## config.mk

```make
export PLATFORM = asap7
export DESIGN_NAME = restoring_divider_8bit
export DESIGN_NICKNAME = d
export VERILOG_FILES = /design/src/rtl/cn_arith_pkg.sv /design/src/rtl/restoring_divider_8bit_div_step.sv /design/src/rtl/restoring_divider_8bit.sv
export SDC_FILE = /design/constraint.sdc
export NUM_CORES = 1
export LEC_CHECK = 0
export ABC_CLOCK_PERIOD_IN_PS = 370
export BUFFER_PORTS_ARGS = -buffer_cell BUFx2_ASAP7_75t_R
export CORE_AREA = 3 3 13 13.2
export CORNER = BC
export CTS_BUF_LIST = BUFx8_ASAP7_75t_R
export DETAILED_ROUTE_END_ITERATION = 12
export DIE_AREA = 0 0 16 16.2
export GPL_ROUTABILITY_DRIVEN = 0
export PLACE_DENSITY_LB_ADDON = 0.12
export SLEW_MARGIN = 20
export SYNTH_ARGS = -nofsm -noshare
export SYNTH_HDL_FRONTEND = slang
export SYNTH_SLANG_ARGS = --single-unit
```

## constraint.sdc

```tcl
# times in ps, capacitances in fF
create_clock -name clk -period 370 [get_ports clk]
set_clock_uncertainty 20 [all_clocks]
set_input_delay 92.5 -clock clk [delete_from_list [all_inputs] [get_ports clk]]
set_output_delay 92.5 -clock clk [all_outputs]
set_load 5 [all_outputs]
```

## src/rtl/cn_arith_pkg.sv

```systemverilog
// Shared arithmetic-unit definitions: default datapath width, divider
// FSM state encoding and the divide-by-zero quotient constant.
package cn_arith_pkg;

  localparam int ARITH_WIDTH = 8;

  typedef enum logic [1:0] {
    DIV_IDLE = 2'd0,
    DIV_RUN  = 2'd1,
    DIV_DONE = 2'd2
  } div_state_e;

  localparam logic [ARITH_WIDTH-1:0] DIV0_QUOTIENT = '1;

endpackage : cn_arith_pkg

```

## src/rtl/restoring_divider_8bit_div_step.sv

```systemverilog
// One iteration of restoring division: shift the next dividend bit into
// the partial remainder, trial-subtract the divisor, keep or restore.
module div_step #(
  parameter int WIDTH = 8
) (
  input  logic [WIDTH-1:0] r,
  input  logic [WIDTH-1:0] q,
  input  logic [WIDTH-1:0] d,
  output logic [WIDTH-1:0] r_next,
  output logic [WIDTH-1:0] q_next
);

  logic [WIDTH:0] r_shift;
  logic [WIDTH:0] trial;

  // Shift-subtract-restore. The partial remainder stays below the divisor,
  // so the kept value (trial or restored shift) always fits in WIDTH bits.
  always_comb begin
    r_shift = {r, q[WIDTH-1]};
    trial   = r_shift - {1'b0, d};
    if (!trial[WIDTH]) begin
      r_next = trial[WIDTH-1:0];
      q_next = {q[WIDTH-2:0], 1'b1};
    end else begin
      r_next = r_shift[WIDTH-1:0];
      q_next = {q[WIDTH-2:0], 1'b0};
    end
  end

endmodule : div_step

```

## src/rtl/restoring_divider_8bit.sv

```systemverilog
// Sequential unsigned restoring divider, one quotient bit per clock, with a
// start/done handshake. Results are held until the next accepted start.
module restoring_divider_8bit
  import cn_arith_pkg::*;
#(
  parameter int WIDTH = ARITH_WIDTH
) (
  input  logic             clk,
  input  logic             rst_n,
  input  logic             start,
  input  logic [WIDTH-1:0] dividend,
  input  logic [WIDTH-1:0] divisor,
  output logic             busy,
  output logic             done,
  output logic [WIDTH-1:0] quotient,
  output logic [WIDTH-1:0] remainder,
  output logic             div_by_zero
);

  localparam int CW = $clog2(WIDTH + 1);

  div_state_e       state_q, state_d;
  logic [CW-1:0]    cnt_q, cnt_d;
  logic [WIDTH-1:0] r_q, r_d;
  logic [WIDTH-1:0] q_q, q_d;
  logic [WIDTH-1:0] d_q, d_d;
  logic [WIDTH-1:0] quotient_q, quotient_d;
  logic [WIDTH-1:0] remainder_q, remainder_d;
  logic             dbz_q, dbz_d;
  logic [WIDTH-1:0] r_step, q_step;

  div_step #(.WIDTH(WIDTH)) u_step (
    .r      (r_q),
    .q      (q_q),
    .d      (d_q),
    .r_next (r_step),
    .q_next (q_step)
  );

  // Next-state, iteration and result-capture logic.
  always_comb begin
    // NOTE: every signal gets its hold value first, so no path leaves one
    // unassigned and no latch is inferred.
    state_d     = state_q;
    cnt_d       = cnt_q;
    r_d         = r_q;
    q_d         = q_q;
    d_d         = d_q;
    quotient_d  = quotient_q;
    remainder_d = remainder_q;
    dbz_d       = dbz_q;
    case (state_q)
      DIV_IDLE: begin
        if (start) begin
          r_d   = '0;
          q_d   = dividend;
          d_d   = divisor;
          cnt_d = '0;
          if (divisor == '0) begin
            // Zero divisor skips iteration; results are published on this edge.
            state_d     = DIV_DONE;
            quotient_d  = DIV0_QUOTIENT;
            remainder_d = dividend;
            dbz_d       = 1'b1;
          end else begin
            state_d = DIV_RUN;
          end
        end
      end
      DIV_RUN: begin
        r_d   = r_step;
        q_d   = q_step;
        cnt_d = cnt_q + CW'(1);
        if (cnt_q == CW'(WIDTH - 1)) begin
          // Final step: publish the results on the DONE entry edge so they
          // are valid in the cycle done is high.
          state_d     = DIV_DONE;
          quotient_d  = q_step;
          remainder_d = r_step;
          dbz_d       = 1'b0;
        end
      end
      DIV_DONE: state_d = DIV_IDLE;
      default:  state_d = DIV_IDLE;
    endcase
  end

  // State and result registers with asynchronous clear.
  always_ff @(posedge clk or negedge rst_n) begin
    if (!rst_n) begin
      state_q     <= DIV_IDLE;
      cnt_q       <= '0;
      r_q         <= '0;
      q_q         <= '0;
      d_q         <= '0;
      quotient_q  <= '0;
      remainder_q <= '0;
      dbz_q       <= 1'b0;
    end else begin
      // NOTE: non-blocking assignments so all registers update together
      // from the values present before the edge.
      state_q     <= state_d;
      cnt_q       <= cnt_d;
      r_q         <= r_d;
      q_q         <= q_d;
      d_q         <= d_d;
      quotient_q  <= quotient_d;
      remainder_q <= remainder_d;
      dbz_q       <= dbz_d;
    end
  end

  assign busy        = (state_q != DIV_IDLE);
  assign done        = (state_q == DIV_DONE);
  assign quotient    = quotient_q;
  assign remainder   = remainder_q;
  assign div_by_zero = dbz_q;

endmodule : restoring_divider_8bit

```

==> metrics, run 1 <==
status completed; first-pass GRT wire length 1.438 mm; Initial Util 44.14%; fill cell count roughly 530; CTS tree built; critical path type register to register; worst r2r src d_q[0]$_DFFE_PN0P_; area post-placement 48.57 µm²; reg2reg end remainder[7]$_DFFE_PN0P_; final setup margin 62.72 ps; DRC Markers 0; Reg area 17.82 µm²; WP data arrival about 310 ps; shortest period the worst path allows about 310 ps; fin area 49.92 µm²; main flop type after synthesis DFFASRHQNx1; total power about 1.5 mW; Critical Path Sink remainder[7]$_DFFE_PN0P_; final setup fails 0; required time of the critical path roughly 370 ps; Setup TNS Final 0 ps; H-tree depth 2; pin count of the biggest net entering global routing 48; Final Cycle Share 83.05%; first-pass iteration count of the detailed router 3; worst skew pair latency 38 ps; ys async rst share between 90% and 100%; reg2reg setup slack 63 ps; Crit. End Element register; final number of hold-violating endpoints 0; max-slew violation count 0; Avg Cell Area, Syn 0.1435 µm²; Avg Vias per Cell ~6.7; Antenna Cells 0; Worst Hold Class register to register; die area 259.2 µm²; Mapped Cells 297; Synth top area share between 40% and 50%; clock buffer depth 2; synthesis-stage register bit count 47; top post-synthesis cells by area DFFASRHQNx1, NAND2x1, AOI21x1, AO21x1, INVx1; CTS Root Cell BUFx8; Total Wirelength 919 µm; initial DRC count 51; chip height roughly 16 µm; CP startpoint d_q[0]$_DFFE_PN0P_; post-cts sizing count 0; Worst Max-Slew Pin Slew 160.9 ps; R2R depth 9; FP Rows 36; area of the multi-input gates 22.00 µm²; Fmax roughly 3300 MHz; DR WL/cell 2.042 µm; worst-path fanout max 8; Max-cap violations 0; Routed Antenna Nets 0; Final Util 51.69%; core region area 96.58 µm²; CTS Sinks 47; share of cells above drive strength 1 28.31%; maximum VDD drop approximately 6.2 mV; vias 2998; Num CTS Buffers 5; Worst-path clk slew 17 ps; synth cell count leaders DFFASRHQNx1, INVx1, NAND2x1; synth warn 1; Area Overhead vs Synth 17.10%; top-count cell post-synth DFFASRHQNx1; nets 397; Slew Limit Headroom around half; cts-stage hold buffer count 0; Critical Path Start Type register; PortBufs 37; chip width approximately 16 µm; vias in the first global route 2715; GRT Total Usage under 10%; leakage power figure 24.42 nW; Seq/Total Area, Yosys 41.79%; grt ovf 0; PwrDens around 30000 nW/µm²; hpwl dp 695.9 µm; RSZ-0062 raised after global routing false; post-synth top area cell DFFASRHQNx1; hold slack 19.20 ps; Yosys cell types 42; io pins 38; pre-CTS WS just over 60 ps; total setup buffers inserted after CTS 0; fin cells 450; DP Cell Count 442; Cell Area, Synth 42.63 µm²
==> cells by family (layout without fill, tap and decap cells) <==
group / count (synthesis) / count (layout) / synth area share, %
xor gates and xnor gates: 9 / 9 / 3.488
AOI/OAI and AO/OA: 90 / 90 / 25.85
buffers and inverters: 50 / 85 / 6.498
DFF: 47 / 47 / 41.79
and+or+nand+nor: 96 / 96 / 20.86
adders and majority gates: 4 / 4 / 1.402
other: 1 / 47 / 0.1026
==> registers in the layout, summed over array words and instances (netlist names) <==
signal	cells
d_q	8
div_by_zero	1
quotient	8
r_q	8
state_q	2
remainder	8
cnt_q	4
q_q	8
==> metal layers <==
| layer | GRT usage (%) | share of wire (%) | wire length [µm] | vias up |
|---|---|---|---|---|
| M7 | 0 | 0 | 0 | - |
| M4 | 1.645 | 8.2 | 75 | 25 |
| M1 | - | - | - | 1152 |
| M6 | 0 | 0 | 0 | 0 |
| M2 | 9.405 | 39 | 357 | 1701 |
| M3 | 7.943 | 48 | 442 | 120 |
| M5 | 1.508 | 4.8 | 44 | 0 |
==> where the power goes <==
group	switching, mW	internal [mW]	leakage, nW
clock network	0.0729	0.0672	0.969
registers	0.105	0.328	5.55
logic	0.512	0.422	17.9
==> area by class of cell <==
type	instances	share of cell area, %
flip-flops and latches	47	35.69
repair buffers	40	5.929
tie cells	47	4.118
inverters	37	3.271
well taps	72	4.206
multi-input cells	199	44.07
clock inverters	3	0.9638
clock buffers	5	1.752
==> cells in the final DEF, fill, tap and decap left out, drive strengths merged, types with 2 or more instances in the layout <==
cell	n
AND2	16
AND3	17
AND4	5
AND5	3
AO21	22
AO221	3
AO31	2
AO32	5
AOI21	18
AOI211	3
AOI22	2
AOI221	2
BUF	45
DFFASRHQN	47
INV	39
MAJ	3
NAND2	26
NOR2	10
OA21	6
OA211	13
OA22	4
OA31	3
OAI21	4
OR3	11
OR4	5
TIEHI	47
XNOR2	6
XOR2	3
==> worst min path at each step <==
stage	startpoint	endpoint	slack [ps]	cells past startpoint
after floorplan	quotient[1]$_DFFE_PN0P_	quotient[1]$_DFFE_PN0P_	18	1
after global placement	quotient[1]$_DFFE_PN0P_	quotient[1]$_DFFE_PN0P_	19	1
after detailed placement	quotient[1]$_DFFE_PN0P_	quotient[1]$_DFFE_PN0P_	19	1
after CTS	quotient[1]$_DFFE_PN0P_	quotient[1]$_DFFE_PN0P_	20	1
after global routing	quotient[1]$_DFFE_PN0P_	quotient[1]$_DFFE_PN0P_	21	1
final	quotient[7]$_DFFE_PN0P_	quotient[7]$_DFFE_PN0P_	19	1
==> critical path, stage by stage (launching register included) <==
cell and delay, ps:
DFFASRHQNx1 51, INVx1 13, AND2x2 18, FAx1 19, MAJx2 26, OA211x2 28
OR4x2 43, NAND3x2 23, AND4x1 30, OA31x2 21
(Power assumes the default switching activity.)
==> run 2: changes to the inputs <==
--- a/config.mk
+++ b/config.mk
@@ -5,7 +5,7 @@
 export SDC_FILE = /design/constraint.sdc
 export NUM_CORES = 1
 export LEC_CHECK = 0
-export ABC_CLOCK_PERIOD_IN_PS = 370
+export ABC_CLOCK_PERIOD_IN_PS = 260
 export BUFFER_PORTS_ARGS = -buffer_cell BUFx2_ASAP7_75t_R
 export CORE_AREA = 3 3 13 13.2
 export CORNER = BC
==> constraint.sdc (replaced) <==
# times in ps, capacitances in fF
create_clock -name clk -period 260 [get_ports clk]
set_clock_uncertainty 20 [all_clocks]
set_input_delay 65 -clock clk [delete_from_list [all_inputs] [get_ports clk]]
set_output_delay 65 -clock clk [all_outputs]
set_load 5 [all_outputs]
==> run 2 against run 1 <==
  * The flow now finishes with violations (negative setup slack)
  * Die area stayed put
  * Non-clock buffer count increased by 49
  * Hold slack better by 0.19 ps
  * Sequential share of layout area is 2.9 points lower
  * Total power increased by 60%
  * Largest cell class unchanged
==> metrics, run 2 (same netlist as run 1, synthesis figures left out) <==
Critical Path Start Type register; area post-placement 52.72 µm² (+8.6%); vias in the first global route 3068 (+13%); initial DRC count 65 (+27%); fin area 54.38 µm² (+8.9%); Final Util 56.31% (+4.6 points); H-tree depth 2 (unchanged); most frequent cells in the layout DFFASRHQNx1, TIEHIx1, BUFx3, BUFx2, INVx1; DR WL M4 93 µm (+24%); CTS tree built; CTS Sinks 47 (unchanged); M2 Routed Length 359 µm (+0.56%); Comb power frac 68.1% (+6.1 points); failing checks negative setup slack; Initial Util 44.14% (unchanged); Worst path depth 11 (+2); final setup margin -22.39 ps (-85.11 ps); CTS Root Cell BUFx8; hpwl dp 765.9 µm (+10%); CP most frequent cell BUFx3; Max-cap violations 0 (unchanged); PwrDens 44380 nW/µm² (+47%); required time of the critical path 264 ps (-110 ps); chip width 16 µm (unchanged); leakage power figure 28.81 nW (+18%); Worst Max-Slew Pin Slew 157.2 ps (-3.708 ps); maximum VDD drop 11.17 mV (+80%); fin cells 498 (+11%); worst r2r src d_q[0]$_DFFE_PN0P_; hold depth 1 (unchanged); Slew Limit Headroom 50.86% (+1.2 points); area of the multi-input gates 22.07 µm² (+0.33%); Area Overhead vs Synth 27.56%; Seq pwr share 23.5% (-5.2 points); Routed Antenna Nets 0 (unchanged); DRC Markers 0 (unchanged); RSZ-0062 raised after global routing true; Num CTS Buffers 5 (unchanged); pin count of the biggest net entering global routing 48 (unchanged); Worst Hold Class register to register; worst-path fanout max 3 (-5); pre-CTS WS -22.59 ps (-84.19 ps); FP Rows 36 (unchanged); R2R depth 11 (+2); internal power 1.383 mW (+69%); total power 2.413 mW (+60%); highest cell delay on the worst timing path 43 ps (-8 ps); core region area 96.58 µm² (unchanged); Final Cycle Share 108.6% (+26 points); clock buffer depth 2 (unchanged); Setup TNS Final -313.2 ps (-313.2 ps); final number of hold-violating endpoints 0 (unchanged); status complete, but fails checks; wire length on M3 483 µm (+9.3%); share of cells above drive strength 1 37.09% (+8.8 points); Top delay family on crit path compound AO/OA/AOI/OAI gates; Avg Vias per Cell 6.560 (-1.5%); final setup fails 18 (+18); die area 259.2 µm² (unchanged); CP Buf/Inv Count 3 (+2); nets 446 (+12%); PortBufs 37 (unchanged); CP cell instances INVx1 -> AND2x2 -> FAx1 -> MAJx2 -> OA211x2 -> BUFx3 -> BUFx3 -> NAND2x1 -> AND5x1 -> AO31x2 -> OA22x2; Worst path slowest cell DFFASRHQNx1; CP startpoint d_q[0]$_DFFE_PN0P_; grt ovf 0 (unchanged); Reg area 17.82 µm² (unchanged); io pins 38 (unchanged); worst skew pair latency 38 ps (about the same); WP data arrival 287 ps (-25 ps); first-pass iteration count of the detailed router 3 (unchanged); chip height 16.20 µm (unchanged); Antenna Cells 0 (unchanged); critical path type register to register; GRT Total Usage 4.519% (+0.31 points); vias 3267 (+9.0%); Worst-path clk slew 14 ps (-3 ps); clock share of power 8.4% (-0.9 points); DP Cell Count 486 (+10%); max-slew violation count 0 (unchanged); first-pass GRT wire length 1.556 mm (+8.2%); hold slack 19.39 ps (+0.1945 ps); Crit. End Element register; Total Wirelength 972 µm (+5.8%); fill cell count 554 (+5.3%); shortest period the worst path allows 282.4 ps (-24.89 ps); Sw Share 42.71% (-3.1 points); Hold Path Origin quotient[6]$_DFFE_PN0P_; Fmax 3541 MHz (+8.8%); DR WL/cell 1.952 µm (-4.4%); Switching Power 1.031 mW (+49%)
## run 2: final timing paths
kind	to	slack, ps
max	remainder[2]$_DFFE_PN0P_	-22
min	quotient[6]$_DFFE_PN0P_	19
max reg2reg	remainder[2]$_DFFE_PN0P_	-22
min reg2reg	quotient[6]$_DFFE_PN0P_	19
max in group asynchronous	r_q[5]$_DFFE_PN0P_	153
min in group asynchronous	cnt_q[1]$_DFFE_PN0P_	34
## run 2: cell type report
cell class / instances / share of cell area (%)
clock buffer: 6 / 1.930
inverter: 37 / 3.029
tie: 47 / 3.780
clock inverter: 1 / 0.1877
multi-input combinational: 199 / 40.59
sequential: 47 / 32.76
tap: 72 / 3.861
timing repair buffer: 89 / 13.86
## run 2: what timing repair did
item                       4_1_cts  5_1_grt
hold buffers                     0        0
pin swaps                        7        0
setup buffers                    3        2
setup endpoints to repair       17       18
gates resized for setup          2        0
## run 2: layer usage
metal	track usage [%]	up-vias	share of wire, %
M7	0	-	0
M6	0	0	0
M5	1.356	0	3.7
M4	1.779	29	9.6
M3	9.194	168	50
M2	9.558	1823	37
M1	-	1247	-
## run 2: power by group through the flow
| stage | Clock (mW) | Sequential (mW) | Combinational (mW) |
|---|---|---|---|
| global route | 0.211 | 0.575 | 1.72 |
| global placement | 0 | 0.573 | 1.60 |
| floorplan | 0 | 0.580 | 1.20 |
| detailed placement | 0 | 0.575 | 1.61 |
| finish | 0.202 | 0.567 | 1.64 |
| CTS | 0.205 | 0.567 | 1.64 |
## run 2: worst reg2reg max path, stage by stage (launching register included)
cell	delay, ps
DFFASRHQNx1	43
INVx1	11
AND2x2	17
FAx1	18
MAJx2	25
OA211x2	24
BUFx3	16
BUFx3	15
NAND2x1	9
AND5x1	32
AO31x2	22
OA22x2	17
==> run 3: changes to the inputs <==
--- a/config.mk
+++ b/config.mk
@@ -9,11 +9,12 @@
 export BUFFER_PORTS_ARGS = -buffer_cell BUFx2_ASAP7_75t_R
 export CORE_AREA = 3 3 13 13.2
 export CORNER = BC
-export CTS_BUF_LIST = BUFx8_ASAP7_75t_R
+export CTS_BUF_LIST = BUFx16f_ASAP7_75t_R
 export DETAILED_ROUTE_END_ITERATION = 12
 export DIE_AREA = 0 0 16 16.2
 export GPL_ROUTABILITY_DRIVEN = 0
 export PLACE_DENSITY_LB_ADDON = 0.12
+export SETUP_SLACK_MARGIN = 40.0
 export SLEW_MARGIN = 20
 export SYNTH_ARGS = -nofsm -noshare
 export SYNTH_HDL_FRONTEND = slang
==> run 3 against run 2 <==
  * The flow still finishes with violations (negative setup slack)
  * Clock power up 48%
  * Sequential power shrank 1%
  * Via count rose by 3.2%
  * Die area stayed put
  * Hold slack got worse by 1.0 ps
  * Setup slack worse by 5.2 ps
  * Combinational power up 5%
  * Register-to-register slack worse by 5 ps
  * Design area grew 3.9%
  * Global-route usage grew 0.16 points
  * Largest power group unchanged
==> metrics, run 3 (same netlist as run 1, synthesis figures left out) <==
status complete, but fails checks; failing checks negative setup slack; CP cell instances INVx1 -> AND2x2 -> FAx1 -> MAJx2 -> OA211x2 -> OR4x2 -> NAND3x2 -> BUFx3 -> AO31x2 -> OA22x2; DP Cell Count 481 (-1.0%); H-tree depth 2 (unchanged); die area 259.2 µm² (unchanged); final setup margin -27.60 ps (-5.208 ps); PortBufs 37 (unchanged); Slew Limit Headroom 75.05% (+24 points); M2 Use GR 10.41% (+0.85 points); Antenna Cells 0 (unchanged); CTS Root Cell BUFx16f; M4 usage in global routing 1.793% (+0.015 points); Worst-path clk slew 14 ps (about the same); RSZ-0062 raised after global routing true; Final Cycle Share 110.6% (+2.0 points); M3 Use GR 9.024% (-0.17 points); reg2reg end remainder[2]$_DFFE_PN0P_; DR WL/cell 2.042 µm (+4.6%); total power 2.591 mW (+7.4%); maximum VDD drop 10.59 mV (-5.2%); io pins 38 (unchanged); hpwl dp 767.3 µm (+0.18%); highest cell delay on the worst timing path 43 ps (about the same); Total Wirelength 1.031 mm (+6.1%); grt ovf 0 (unchanged); vias 3373 (+3.2%); Routed Antenna Nets 0 (unchanged); Worst Max-Slew Pin Slew 79.83 ps (-77.41 ps); Initial Util 44.14% (unchanged); clock buffer depth 2 (unchanged); Fmax 3477 MHz (-1.8%); first-pass GRT wire length 1.593 mm (+2.4%); Avg Vias per Cell 6.679 (+1.8%); reg2reg setup slack -28 ps (-5 ps); fin cells 505 (+1.4%); Num CTS Buffers 5 (unchanged); R2R depth 10 (-1); most common cell after layout, fill and taps aside BUFx3; leakage power figure 31.35 nW (+8.8%); nets 452 (+1.3%); DRC Markers 0 (unchanged); Crit. End Element register; chip width 16 µm (unchanged); final setup fails 18 (unchanged); worst r2r src d_q[0]$_DFFE_PN0P_; most frequent cells in the layout BUFx3, DFFASRHQNx1, TIEHIx1, INVx1, BUFx2; Critical Path Start Type register; Max-cap violations 0 (unchanged); Area Overhead vs Synth 32.49%; final number of hold-violating endpoints 0 (unchanged); hold slack 18.35 ps (-1.044 ps); core region area 96.58 µm² (unchanged); cts-stage hold buffer count 0 (unchanged); required time of the critical path 258 ps (-6 ps); Worst path slowest cell DFFASRHQNx1; pin count of the biggest net entering global routing 27 (-44%); GRT busiest layer M2; vias in the first global route 3116 (+1.6%); worst skew pair latency 35 ps (-4 ps); first-pass iteration count of the detailed router 2 (-1); initial DRC count 58 (-11%); shortest period the worst path allows 287.6 ps (+5.208 ps); share of cells above drive strength 1 38.11% (+1.0 points); worst-path fanout max 6 (+3); chip height 16.20 µm (unchanged); CTS tree built; CTS Sinks 47 (unchanged); Worst Hold Class input pin to asynchronous set/reset pin; WP data arrival 286 ps (about the same); max-slew violation count 0 (unchanged); critical path type register to register; FP Rows 36 (unchanged); GRT Total Usage 4.682% (+0.16 points); PwrDens 45870 nW/µm² (+3.4%)
[run 3: layer usage]
layer / vias up / part of all wire [%] / wire, µm
M2: 1903 / 38 / 395
M7: - / 0 / 0
M4: 33 / 9.6 / 99
M6: 0 / 0 / 0
M3: 178 / 48 / 491
M1: 1259 / - / -
M5: 0 / 4.3 / 44
[run 3: critical path, delay by kind of cell, from the launching register on]
kind	cells	cell delay, ps
adders and majority gates	2	43
and+or+nand+nor	3	75
DFF	1	43
buffers and inverters	2	30
AOI/OAI and AO/OA	3	59
[run 3: power by group]
group          total, mW  internal (mW)  switching [mW]
clock              0.299          0.181           0.118
combinational       1.73          0.852           0.879
sequential         0.561          0.468          0.0925
total               2.59           1.50            1.09
[run 3: metrics by stage]
| step | setup WS (ps) | cell area [µm²] | setup TNS [ps] | util [%] |
|---|---|---|---|---|
| after floorplan | -33.05 | 44.85 | -355.7 | - |
| after detailed placement | -21.65 | 52.17 | -278.4 | 54.02 |
| final | -27.60 | 56.48 | -376.3 | 58.48 |
| after global placement | -19.11 | 52.17 | -230.1 | 54.02 |
| after global routing | -33.99 | 56.48 | -494.2 | 58.48 |
| after CTS | -24.86 | 55.10 | -342.2 | 57.05 |
[run 3: layout make-up]
type                    instances  area [µm²]
clock buffers                   5       1.604
clock inverters                 3      0.2333
fillers                       556       40.10
inverters                      37       1.720
multi-input cells             199       22.26
flip-flops and latches         47       17.82
well taps                      72       2.100
tie cells                      47       2.056
repair buffers                 92       8.398
repair inverters                3      0.2916
[run 3: how the worst max path moves through the flow]
stage | start | to | slack, ps | cells after the start
finish | d_q[0]$_DFFE_PN0P_ | remainder[2]$_DFFE_PN0P_ | -28 | 10
global route | d_q[0]$_DFFE_PN0P_ | remainder[6]$_DFFE_PN0P_ | -34 | 10
CTS | d_q[0]$_DFFE_PN0P_ | remainder[4]$_DFFE_PN0P_ | -25 | 10
detailed placement | d_q[0]$_DFFE_PN0P_ | remainder[6]$_DFFE_PN0P_ | -22 | 10
global placement | d_q[0]$_DFFE_PN0P_ | remainder[6]$_DFFE_PN0P_ | -19 | 10
floorplan | d_q[0]$_DFFE_PN0P_ | remainder[7]$_DFFE_PN0P_ | -33 | 9
[run 3: repair_timing]
item | CTS | global route
endpoints found under the setup margin | 29 | 29
gates cloned | 1 | 2
setup buffers | 8 | 5
gates resized for setup | 12 | 26
pin swaps | 5 | 6
hold endpoints to repair | 0 | 0
